<file path="config.mk">
export PLATFORM = ihp-sg13g2
export DESIGN_NAME = regfile_sb
export DESIGN_NICKNAME = d
export VERILOG_FILES = /design/src/rtl/regfile_pkg.sv /design/src/rtl/regfile_read_port.sv /design/src/rtl/regfile_sb.sv
export SDC_FILE = /design/constraint.sdc
export NUM_CORES = 1
export LEC_CHECK = 0
export BUFFER_PORTS_ARGS = -buffer_cell sg13g2_buf_2
export CORE_MARGIN = 24
export CORE_UTILIZATION = 35
export DETAILED_ROUTE_END_ITERATION = 7
export PLACE_DENSITY_LB_ADDON = 0.12
export SETUP_SLACK_MARGIN = 0.05
export SLEW_MARGIN = 40
export SYNTH_ARGS = -nofsm -noshare
export SYNTH_HDL_FRONTEND = slang
export SYNTH_HIERARCHICAL = 1
export SYNTH_SLANG_ARGS = --single-unit
</file>
<file path="constraint.sdc">
create_clock -name clk -period 2.45 [get_ports clk]
set_input_delay 0.49 -clock clk [delete_from_list [all_inputs] [get_ports clk]]
set_output_delay 0.49 -clock clk [all_outputs]
set_load 0.01 [all_outputs]
</file>
<file path="src/rtl/regfile_pkg.sv">
// Shared constants for the scoreboarded register file: sweep FSM state
// encoding and default geometry.
package regfile_pkg;

    localparam logic ST_INIT  = 1'b0;
    localparam logic ST_READY = 1'b1;

    localparam int DEF_WIDTH   = 32;
    localparam int DEF_REGBITS = 5;
    localparam int DEF_NREAD   = 2;

endpackage

</file>
<file path="src/rtl/regfile_read_port.sv">
// One combinational read port: hardwired zero register, writeback bypass
// and busy-bit qualification of the stored value.
module regfile_read_port
    import regfile_pkg::*;
#(
    parameter int WIDTH   = DEF_WIDTH,
    parameter int REGBITS = DEF_REGBITS
) (
    input  logic               ready,
    input  logic [REGBITS-1:0] ra,
    input  logic               regwrite,
    input  logic [REGBITS-1:0] wa,
    input  logic [WIDTH-1:0]   wd,
    input  logic [WIDTH-1:0]   ram_data,
    input  logic               busy_bit,
    output logic [WIDTH-1:0]   rd,
    output logic               rd_valid
);

    logic [WIDTH-1:0] rd_s;
    logic             rd_valid_s;

    // Select read data and its validity; nothing is visible until the sweep is done.
    always_comb begin
        rd_s       = {WIDTH{1'b0}};
        rd_valid_s = 1'b0;
        if (!ready) begin
            rd_s       = {WIDTH{1'b0}};
            rd_valid_s = 1'b0;
        end else if (ra == {REGBITS{1'b0}}) begin
            rd_s       = {WIDTH{1'b0}};
            rd_valid_s = 1'b1;
        end else if (regwrite && (wa == ra)) begin
            rd_s       = wd;
            rd_valid_s = 1'b1;
        end else begin
            rd_s       = ram_data;
            rd_valid_s = !busy_bit;
        end
    end

    assign rd       = rd_s;
    assign rd_valid = rd_valid_s;

endmodule

</file>
<file path="src/rtl/regfile_sb.sv">
// Register file with NREAD combinational read ports, write-to-read bypass,
// per-register busy scoreboard with issue handshake, and a post-reset sweep
// that zeroes every entry before the block reports ready.
module regfile_sb
    import regfile_pkg::*;
#(
    parameter int WIDTH   = DEF_WIDTH,
    parameter int REGBITS = DEF_REGBITS,
    parameter int NREAD   = DEF_NREAD
) (
    input  logic                     clk,
    input  logic                     resetn,
    input  logic [NREAD*REGBITS-1:0] ra,
    output logic [NREAD*WIDTH-1:0]   rd,
    output logic [NREAD-1:0]         rd_valid,
    input  logic                     regwrite,
    input  logic [REGBITS-1:0]       wa,
    input  logic [WIDTH-1:0]         wd,
    input  logic                     iss_en,
    input  logic [REGBITS-1:0]       iss_addr,
    output logic                     iss_ready,
    output logic                     ready,
    output logic [REGBITS:0]         busy_cnt
);

    localparam int DEPTH = 1 << REGBITS;

    logic [WIDTH-1:0]   ram_r [DEPTH];
    logic [DEPTH-1:0]   busy_r;
    logic [DEPTH-1:0]   busy_nxt_s;
    logic [DEPTH-1:0]   clr_mask_s;
    logic [DEPTH-1:0]   set_mask_s;
    logic               state_r;
    logic               state_nxt_s;
    logic [REGBITS-1:0] ptr_r;
    logic [REGBITS-1:0] ptr_nxt_s;
    logic [REGBITS:0]   busy_cnt_r;
    logic [REGBITS:0]   busy_cnt_nxt_s;
    logic               ready_s;
    logic               iss_ready_s;
    logic               wr_en_s;
    logic               iss_set_s;
    logic               wb_clear_s;

    assign ready_s = (state_r == ST_READY);

    // An issue may proceed if its destination is free, is r0, or is being
    // written back this very cycle (the writeback retires the old producer).
    assign iss_ready_s = ready_s && ((iss_addr == {REGBITS{1'b0}}) ||
                                     !busy_r[iss_addr] ||
                                     (regwrite && (wa == iss_addr)));

    assign wr_en_s    = ready_s && regwrite && (wa != {REGBITS{1'b0}});
    assign iss_set_s  = ready_s && iss_en && iss_ready_s && (iss_addr != {REGBITS{1'b0}});
    assign wb_clear_s = wr_en_s && busy_r[wa];

    // Clear on writeback first, then set on issue, so a same-cycle collision
    // leaves the register owned by the new producer.
    assign clr_mask_s = wr_en_s   ? ({{(DEPTH-1){1'b0}}, 1'b1} << wa)       : {DEPTH{1'b0}};
    assign set_mask_s = iss_set_s ? ({{(DEPTH-1){1'b0}}, 1'b1} << iss_addr) : {DEPTH{1'b0}};
    assign busy_nxt_s = (busy_r & ~clr_mask_s) | set_mask_s;

    assign busy_cnt_nxt_s = busy_cnt_r + (REGBITS+1)'(iss_set_s) - (REGBITS+1)'(wb_clear_s);

    // Sweep FSM next state: walk every address once, then stay operational.
    always_comb begin
        state_nxt_s = state_r;
        ptr_nxt_s   = ptr_r;
        case (state_r)
            ST_INIT: begin
                ptr_nxt_s = ptr_r + REGBITS'(1'b1);
                if (ptr_r == {REGBITS{1'b1}}) begin
                    state_nxt_s = ST_READY;
                end else begin
                    state_nxt_s = ST_INIT;
                end
            end
            ST_READY: begin
                state_nxt_s = ST_READY;
                ptr_nxt_s   = ptr_r;
            end
            default: begin
                state_nxt_s = ST_INIT;
                ptr_nxt_s   = {REGBITS{1'b0}};
            end
        endcase
    end

    // Sweep FSM state and pointer registers; reset restarts the sweep at 0.
    always_ff @(posedge clk) begin
        if (!resetn) begin
            state_r <= ST_INIT;
            ptr_r   <= {REGBITS{1'b0}};
        end else begin
            state_r <= state_nxt_s;
            ptr_r   <= ptr_nxt_s;
        end
    end

    // Scoreboard bits and the running count of busy registers.
    always_ff @(posedge clk) begin
        if (!resetn) begin
            busy_r     <= {DEPTH{1'b0}};
            busy_cnt_r <= {(REGBITS+1){1'b0}};
        end else begin
            busy_r     <= busy_nxt_s;
            busy_cnt_r <= busy_cnt_nxt_s;
        end
    end

    // Storage: zeroed by the sweep, written by writeback once operational.
    always_ff @(posedge clk) begin
        if (resetn && (state_r == ST_INIT)) begin
            ram_r[ptr_r] <= {WIDTH{1'b0}};
        end else if (resetn && wr_en_s) begin
            ram_r[wa] <= wd;
        end
    end

    for (genvar g = 0; g < NREAD; g++) begin : g_rd
        logic [REGBITS-1:0] ra_s;
        assign ra_s = ra[g*REGBITS +: REGBITS];

        regfile_read_port #(
            .WIDTH   (WIDTH),
            .REGBITS (REGBITS)
        ) u_port (
            .ready    (ready_s),
            .ra       (ra_s),
            .regwrite (regwrite),
            .wa       (wa),
            .wd       (wd),
            .ram_data (ram_r[ra_s]),
            .busy_bit (busy_r[ra_s]),
            .rd       (rd[g*WIDTH +: WIDTH]),
            .rd_valid (rd_valid[g])
        );
    end

    assign iss_ready = iss_ready_s;
    assign ready     = ready_s;
    assign busy_cnt  = busy_cnt_r;

endmodule

</file>
==> results of run 1 <==
[per-layer routing]
layer	vias up	part of all wire (%)	global-route usage [%]
Metal3	533	48	16.6
Metal5	-	0	0
Metal4	0	1.8	0.231
Metal2	20497	50	20.9
Metal1	22514	-	-
[final timing paths]
kind                                     end  slack, ns
worst max-delay path                  rd[33]       0.09
worst min-delay path            ram_r[0][14]       0.28
worst max register to register  ram_r[6][13]       0.47
worst min register to register  ram_r[0][14]       0.28
[layout make-up]
type                    count  area (sq um)
repair buffers           1185         17100
fillers                 19359        193000
flip-flops and latches   1067         52300
clock buffers             190          8620
inverters                  10          59.9
tie cells                1067          7740
diodes                      1          5.44
multi-input cells        3334         49700
[cells in the mapped netlist, types with 3 or more instances]
cell / n
nor2b_2: 3
nor3_1: 6
or2_1: 6
or3_1: 4
o21ai_1: 1105
nor2_1: 28
nand4_1: 26
a21oi_1: 90
nor2b_1: 15
buf_2: 163
buf_16: 201
nor2_2: 3
nand3_1: 96
nand2b_1: 18
nor4_1: 4
xor2_1: 6
buf_1: 198
nand2_2: 277
a22oi_1: 3
inv_1: 9
nand2_1: 819
dfrbpq_1: 1067
mux4_1: 667
buf_4: 26
xnor2_1: 15
and2_1: 45
mux2_1: 81
buf_8: 71
[kinds of logic (layout without fill, tap and decap cells)]
| family | Yosys count | count (layout) |
|---|---|---|
| and+or+nand+nor | 1361 | 1361 |
| AOI/OAI and AO/OA | 1203 | 1203 |
| DFF | 1067 | 1067 |
| muxes | 749 | 749 |
| buffers and inverters | 669 | 1385 |
| xor gates and xnor gates | 21 | 21 |
| other | 1 | 1068 |
[flip-flops by register name, indices dropped and copies added (netlist names)]
register and cells:
ram_r 1024, busy_r 31, busy_cnt 6, ptr_r 5, ready 1
[stage by stage]
step	TNS [ns]	power [mW]	hold WS [ns]
finish	0	43.7	0.280
global route	0	44.6	0.252
CTS	0	43.7	0.239
detailed placement	-5.29	26.5	0.278
global placement	-3.45	26.5	0.273
floorplan	0	25.9	0.264
[worst register-to-register path: cells and delay by family, from the launching register on]
kind | cells | stage delay, ns
simple gates | 5 | 0.53
buf+inv | 4 | 0.67
flops | 1 | 0.26
compound gates | 3 | 0.36
[power by group]
part	total, mW	switching (mW)	internal [mW]
combinational	2.81	1.16	1.65
clock	17.2	5.89	11.3
sequential	23.7	0.0158	23.6
[repair_timing]
item                                    in CTS  in global routing
gates resized for setup                     57                 57
pin swaps                                   13                 28
setup buffers                               11                 17
endpoints found under the setup margin      64                 61
hold buffers                                 0                  0
hold endpoints to repair                     0                  0
==> results.yml, run 1 <==
cts:
  cts_sinks: 1067
  cts_tree: "built"
  numCtsBuffers: 183
  clk_path_buf_depth: 4
  cts_root_buffer: "buf_16"
  htree_levels: 5
  clk-insertion-delay-late_ns: 0.44
  clkTransAtPathRegs_ns: 0.02
power:
  vdd_drop_max_mv: 9.95
  p_per_area_mw_per_mm2: 322
  power.leakage_nw: 13000
logic_synthesis:
  ys.flop_type: "dfrbpq_1"
  syn_avg_cell_area_sq_um: 22.9
  synth_seq_cells: 1067
  synthSimpleGateAreaFrac_pct: 9.88
  synth_top_area_cell: "dfrbpq_1"
  synthXorXnorAreaFrac_pct: 0.263
  synth_seq_area_share_pct: 45.0
  netlist_top_cells_area: "dfrbpq_1, mux4_1, o21ai_1"
  synth_top_area_share_pct: 45.0
  syn_area_sq_mm: 0.116
  synth_cell_types: 41
  synth_comb_area_leader: "multiplexers"
  synthMuxAreaShare_pct: 23.2
  synth_compound_area_share_pct: 9.43
  yosys_warnings: 5
  postSynthCellCount: 5071
routing:
  wirelength_metal2_um: 144000
  drt_iter0_drc: 2307
  wire_per_inst_um: 41.9
  drtAntennaViolNets: 0
  drc_errors: 0
  drt_pass1_iterations: 5
  via_count: 43544
  wl_um: 287000
  vias_per_cell: 6.35
  wl_metal4_um: 5220
  wl_metal3_um: 138000
finish:
  finalNonFillerCells: 6854
  final_cell_mix: "o21ai_1, dfrbpq_1, tiehi, nand2_1, mux4_1"
  drive_gt1_share_pct: 19.2
  finalNetCount: 6904
  area_delta_synth_final_pct: 16.8
  fin_area_sq_mm: 0.136
  mostFrequentLayoutCell: "o21ai_1"
  fin_util_pct: 41.3
global_routing:
  antenna_found_initial: 1
  grt_start_max_net_pins: 17
  grt_pass1_wl_um: 402000
  grt_pass1_vias: 45590
  grt-ovfl-total: 0
  track_usage_pct: 9.33
floorplan:
  design.core.area_sq_mm: 0.328
  placementRows: 151
  well_tap_count: 0
  io_pins: 130
  start_util_pct: 35.3
  die_w_um: 624
  design.die.area_sq_mm: 0.389
  die_height_um: 624
worst_setup_path:
  critPathLaunch: "ra[7]"
  crit_buf_inv: 5
  critPathMaxFanout: 5
  path_cells: "buf_16 > buf_16 > buf_1 > buf_8 > mux4_1 > mux4_1 > mux2_1 > o21ai_1 > a21oi_1 > buf_2"
  slowest_delay_ns: 0.23
  crit_arrival_ns: 1.87
  start_kind: "input port"
  crit_type: "in -> out"
  r2r_cells: 12
  critPathRequiredTime_ns: 1.96
  critPathCaptureType: "output port"
  cp.depth: 10
  slowest_stage: "mux4_1"
  crit_family: "multiplexers"
  rr_startpoint: "ready"
place:
  dpl-instance-area_sq_mm: 0.125
  place_ws_ns: -0.470
  dp.cells: 6638
  hpwl_um: 225000
  port_buffers: 129
  globalplace.congestion: 0.495
sta:
  finalWorstSetupSlack_ns: 0.0860
  finalMaxSlewViolations: 0
  min_period_over_period_pct: 96.5
  tightestPinTransition_ns: 0.321
  maxSlewHeadroom_pct: 87.2
  rsz0062_at_grt: "yes"
  drv_fanout: 2
  fmax_mhz: 423
  period_minus_slack_ns: 2.36
  setup_violations: 0
  hold_viol: 0
  finClkSkew_ns: 0.0225
min_path:
  hp-start: "ram_r[0][14]"
  hold_path_class: "reg -> reg"
  hold_depth: 1
run:
  maxCapViolCount: 0
status:
  failed_checks: "fanout limit"
  status: "complete, but fails checks"
(Power assumes the default switching activity.)
==> run 2: changes to the inputs <==
--- a/config.mk
+++ b/config.mk
@@ -10,5 +10,5 @@
 export CORE_UTILIZATION = 35
 export DETAILED_ROUTE_END_ITERATION = 7
-export PLACE_DENSITY_LB_ADDON = 0.12
+export PLACE_DENSITY_LB_ADDON = 0.05
 export SETUP_SLACK_MARGIN = 0.05
 export SLEW_MARGIN = 40
==> constraint.sdc (replaced) <==
create_clock -name clk -period 2.45 [get_ports clk]
set_input_delay 0.49 -clock clk [delete_from_list [all_inputs] [get_ports clk]]
set_output_delay 0.49 -clock clk [all_outputs]
set_load 0.05 [all_outputs]
==> results.yml, run 2 (synthesized netlist as in run 1, its figures left out) <==
status:
  status: "complete, but fails checks"
  failed_checks: "fanout limit"
cts:
  htree_levels: 5
  clkTransAtPathRegs_ns: 0.03
  cts_tree: "built"
  clk_path_buf_depth: 4
  cts_sinks: 1067
  clk-insertion-delay-late_ns: 0.44
  cts_root_buffer: "buf_16"
  numCtsBuffers: 183
  cts_hold_buf: 0
floorplan:
  placementRows: 151
  design.die.area_sq_mm: 0.389
  design.core.area_sq_mm: 0.328
  start_util_pct: 35.3
  well_tap_count: 0
  die_w_um: 624
  die_height_um: 624
  io_pins: 130
worst_setup_path:
  cpMostUsedCell: "buf_16"
  critPathCaptureType: "output port"
  slowest_stage: "mux4_1"
  critPathMaxFanout: 7
  crit_type: "in -> out"
  crit_arrival_ns: 1.85
  start_kind: "input port"
  slowest_delay_ns: 0.23
  critPathRequiredTime_ns: 1.96
  path_cells: "buf_16 > buf_16 > buf_16 > buf_16 > buf_1 > mux4_1 > mux4_1 > nand2_1 > o21ai_1 > o21ai_1 > a21oi_2 > buf_8 > buf_16"
power:
  p_per_area_mw_per_mm2: 321
  vdd_drop_max_mv: 16.2
  power.leakage_nw: 13000
sta:
  finalMaxSlewViolations: 0
  setup_violations: 0
  hold_viol: 0
  maxSlewHeadroom_pct: 82.7
  drv_fanout: 3
  min_period_over_period_pct: 95.5
  fmax_mhz: 428
  totalNegativeSetupSlack_ns: 0
  period_minus_slack_ns: 2.34
  finClkSkew_ns: 0.0168
  tightestPinTransition_ns: 0.435
  rsz0062_at_grt: "yes"
  hold_slack_ns: 0.273
routing:
  vias_per_cell: 6.38
  drc_errors: 0
  wire_per_inst_um: 44.1
  drtAntennaViolNets: 0
  drt_pass1_iterations: 5
  via_count: 44276
  drt_iter0_drc: 2086
  wl_um: 306000
finish:
  largest_register_ffs: 1024
  area_delta_synth_final_pct: 17.5
  drive_gt1_share_pct: 19.3
  num-fill-cells: 19379
  final_cell_mix: "o21ai_1, tiehi, dfrbpq_1, nand2_1, mux4_1"
  mostFrequentLayoutCell: "o21ai_1"
  largest-register: "ram_r"
  finalNetCount: 6983
global_routing:
  antenna_found_initial: 6
  grt-ovfl-total: 0
  grt_pass1_wl_um: 422000
  grt_pass1_vias: 46049
  track_usage_pct: 9.94
  grt_start_max_net_pins: 17
run:
  maxCapViolCount: 0
place:
  globalplace.congestion: 0.487
  hpwl_um: 239000
  port_buffers: 129
min_path:
  hold_path_class: "in -> reg"
run 2: report_power, final:
| group | internal [mW] | total, mW | switching [mW] |
|---|---|---|---|
| clock | 11.3 | 17.3 | 5.98 |
| sequential | 23.6 | 23.7 | 0.0161 |
| combinational | 1.68 | 2.88 | 1.20 |
| total | 36.6 | 43.8 | 7.20 |
run 2: metrics by stage:
stage / instance area, sq um / setup slack [ns] / util (%) / std cells / power [mW]
after global routing: 136000 / -0.00361 / 41.5 / 6932 / 44.8
after detailed placement: 125000 / -0.357 / 38.1 / 6690 / 26.6
after CTS: 135000 / 0.0398 / 41.1 / 6905 / 43.9
after floorplan: 124000 / 0.00856 / - / 6137 / 25.9
after global placement: 125000 / -0.353 / 38.1 / 6688 / 26.6
final: 136000 / 0.111 / 41.5 / 6941 / 43.8
run 2: per-layer routing:
layer,wire [um],vias up,global-route usage (%)
Metal5,128,-,0
Metal4,4050,14,0.119
Metal3,146000,445,17.5
Metal2,155000,21114,22.6
Metal1,-,22703,-
run 2: repair_timing:
action / CTS / global route
endpoints found under the setup margin: 66 / 61
setup buffers: 26 / 28
gates resized for setup: 146 / 115
pin swaps: 11 / 28
run 2: critical path: cells and delay by family:
family | cells | cell delay, ns
simple gates | 1 | 0.04
compound gates | 3 | 0.34
buf+inv | 7 | 0.55
mux | 2 | 0.41
run 2: cell type report:
class / count / area, sq um / area share (%)
inverter: 10 / 59.9 / 0.0439
antenna: 9 / 49.0 / 0.0359
timing repair buffer: 1264 / 17700 / 13.0
tie: 1067 / 7740 / 5.68
clock buffer: 190 / 8620 / 6.32
multi-input combinational: 3334 / 49900 / 36.6
sequential: 1067 / 52300 / 38.3
run 2: path summary, 6_finish.rpt:
kind               start       endpoint  slack (ns)  cells past startpoint
min               resetn     busy_r[31]        0.27                      3
max                ra[2]         rd[11]        0.11                     13
max reg2reg        ready  ram_r[26][16]        0.44                     11
min reg2reg  ram_r[0][7]    ram_r[0][7]        0.28                      1
==> run 3: changes to the inputs <==
==> constraint.sdc (replaced) <==
create_clock -name clk -period 2.45 [get_ports clk]
set_input_delay 0.49 -clock clk [delete_from_list [all_inputs] [get_ports clk]]
set_output_delay 0.49 -clock clk [all_outputs]
set_load 0.02 [all_outputs]
==> results.yml, run 3 (synthesized netlist as in run 1, its figures left out) <==
status:
  status: "complete, but fails checks"
  failed_checks: "fanout limit"
place:
  dpl-instance-area_sq_mm: 0.124
  hpwl_um: 236000
  globalplace.congestion: 0.486
  port_buffers: 129
floorplan:
  design.core.area_sq_mm: 0.328
  start_util_pct: 35.3
  placementRows: 151
  design.die.area_sq_mm: 0.389
  well_tap_count: 0
  io_pins: 130
  die_w_um: 624
  die_height_um: 624
cts:
  clk_path_buf_depth: 4
  cts_sinks: 1067
  cts_tree: "built"
  clk-insertion-delay-late_ns: 0.44
  numCtsBuffers: 183
  htree_levels: 5
  cts_root_buffer: "buf_16"
  clkTransAtPathRegs_ns: 0.02
sta:
  fmax_mhz: 428
  period_minus_slack_ns: 2.34
  finClkSkew_ns: 0.0143
  drv_fanout: 5
  setup_violations: 0
  maxSlewHeadroom_pct: 78.1
  hold_viol: 0
  tightestPinTransition_ns: 0.548
  totalNegativeSetupSlack_ns: 0
  rsz0062_at_grt: "yes"
  min_period_over_period_pct: 95.4
  finalMaxSlewViolations: 0
routing:
  wl_metal4_um: 3960
  drc_errors: 0
  drtAntennaViolNets: 0
  vias_per_cell: 6.40
  wl_um: 305000
  drt_iter0_drc: 2173
  wirelength_metal2_um: 153000
  wire_per_inst_um: 44.4
  drt_pass1_iterations: 6
  wl_metal3_um: 148000
  via_count: 43968
min_path:
  hold_path_class: "reg -> reg"
  hold_depth: 1
  hold_path_end: "ram_r[0][26]"
  hp-start: "ram_r[0][26]"
finish:
  largest-register: "ram_r"
  area_delta_synth_final_pct: 16.1
  largest_register_ffs: 1024
  num-fill-cells: 19463
  fin_area_sq_mm: 0.135
  final_cell_mix: "o21ai_1, tiehi, dfrbpq_1, nand2_1, mux4_1"
  mostFrequentLayoutCell: "o21ai_1"
  drive_gt1_share_pct: 19.0
  multi_input_area_sq_mm: 0.0497
  finalNetCount: 6905
  final-seq-area_sq_mm: 0.0523
worst_setup_path:
  critPathMaxFanout: 7
  critPathRequiredTime_ns: 1.96
  rr_startpoint: "ready"
  rr_endpoint: "ram_r[12][24]"
  r2r_cells: 9
  start_kind: "input port"
  slowest_stage: "mux4_1"
  crit_type: "in -> out"
  rrSetupSlack_ns: 0.34
  crit_arrival_ns: 1.85
  slowest_delay_ns: 0.26
  crit_family: "multiplexers"
  crit_buf_inv: 5
  path_cells: "buf_8 > buf_8 > buf_1 > buf_1 > mux4_1 > mux4_1 > mux2_1 > o21ai_1 > a21oi_1 > buf_2"
  critPathCaptureType: "output port"
global_routing:
  grt_pass1_wl_um: 420000
  grt-ovfl-total: 0
  track_usage_pct: 9.91
  grt_pass1_vias: 45579
  grt_start_max_net_pins: 17
  antenna_found_initial: 7
power:
  power.leakage_nw: 13000
  switching_share_pct: 16.3
  power_frac_clock_pct: 39.4
  vdd_drop_max_mv: 19.8
  p_switching_mw: 7.14
  sequentialPowerShare_pct: 54.1
  p_per_area_mw_per_mm2: 325
  comb_power_share_pct: 6.6
  power.internal_mw: 36.6
run:
  maxCapViolCount: 0
run 3: changes by cell type in the layout (fill, tap and decap cells not counted), sizes merged:
cell       before   now
antennanp       9    15
buf          1454  1376
run 3: timing repair:
action / CTS / global route
pin swaps: 8 / 20
endpoints found under the setup margin: 65 / 83
hold buffers: 0 / 0
gates resized for setup: 73 / 92
setup buffers: 13 / 20
run 3: per-stage QoR:
step / total power, mW / utilization (%) / hold WS [ns] / instances / setup slack [ns]
5_1_grt: 44.8 / 41.0 / 0.161 / 6854 / 0.0200
6_report: 43.8 / 41.0 / 0.282 / 6869 / 0.112
3_5_place_dp: 26.6 / 37.9 / 0.278 / 6631 / -0.127
2_1_floorplan: 25.9 / - / 0.264 / 6137 / 0.0959
4_1_cts: 43.8 / 40.7 / 0.148 / 6834 / 0.0213
3_3_place_gp: 26.6 / 37.9 / 0.276 / 6631 / -0.134
run 3: layout make-up:
type | count | area share, %
clock buffer | 190 | 6.40
tie | 1067 | 5.75
multi-input combinational | 3334 | 36.9
timing repair buffer | 1186 | 12.0
inverter | 10 | 0.0444
sequential | 1067 | 38.8
antenna | 15 | 0.0606
run 3: how the worst max path moves through the flow:
stage           from          end  slack [ns]  depth (start not counted)
2_1_floorplan  ra[5]  rd_valid[1]         0.1                          8
3_3_place_gp   ra[0]       rd[10]       -0.13                         11
3_5_place_dp   ra[0]       rd[10]       -0.13                         11
4_1_cts        ready       rd[46]        0.02                          7
5_1_grt        ra[0]        rd[5]        0.02                         11
6_report       ra[5]       rd[32]        0.11                         10
run 3: power by group through the flow:
stage | Sequential (mW) | Clock (mW) | Combinational [mW]
detailed placement | 23.8 | 0 | 2.75
global route | 23.6 | 18.1 | 3.01
finish | 23.7 | 17.2 | 2.87
CTS | 23.6 | 17.4 | 2.79
floorplan | 23.8 | 0 | 2.04
global placement | 23.8 | 0 | 2.76
run 3: routing by layer:
layer | global-route usage, % | vias to the layer above | share of wire [%]
Metal4 | 0.00210 | 2 | 1.3
Metal5 | 0.0147 | - | 0.037
Metal1 | - | 22529 | -
Metal3 | 17.6 | 480 | 48
Metal2 | 22.4 | 20957 | 50
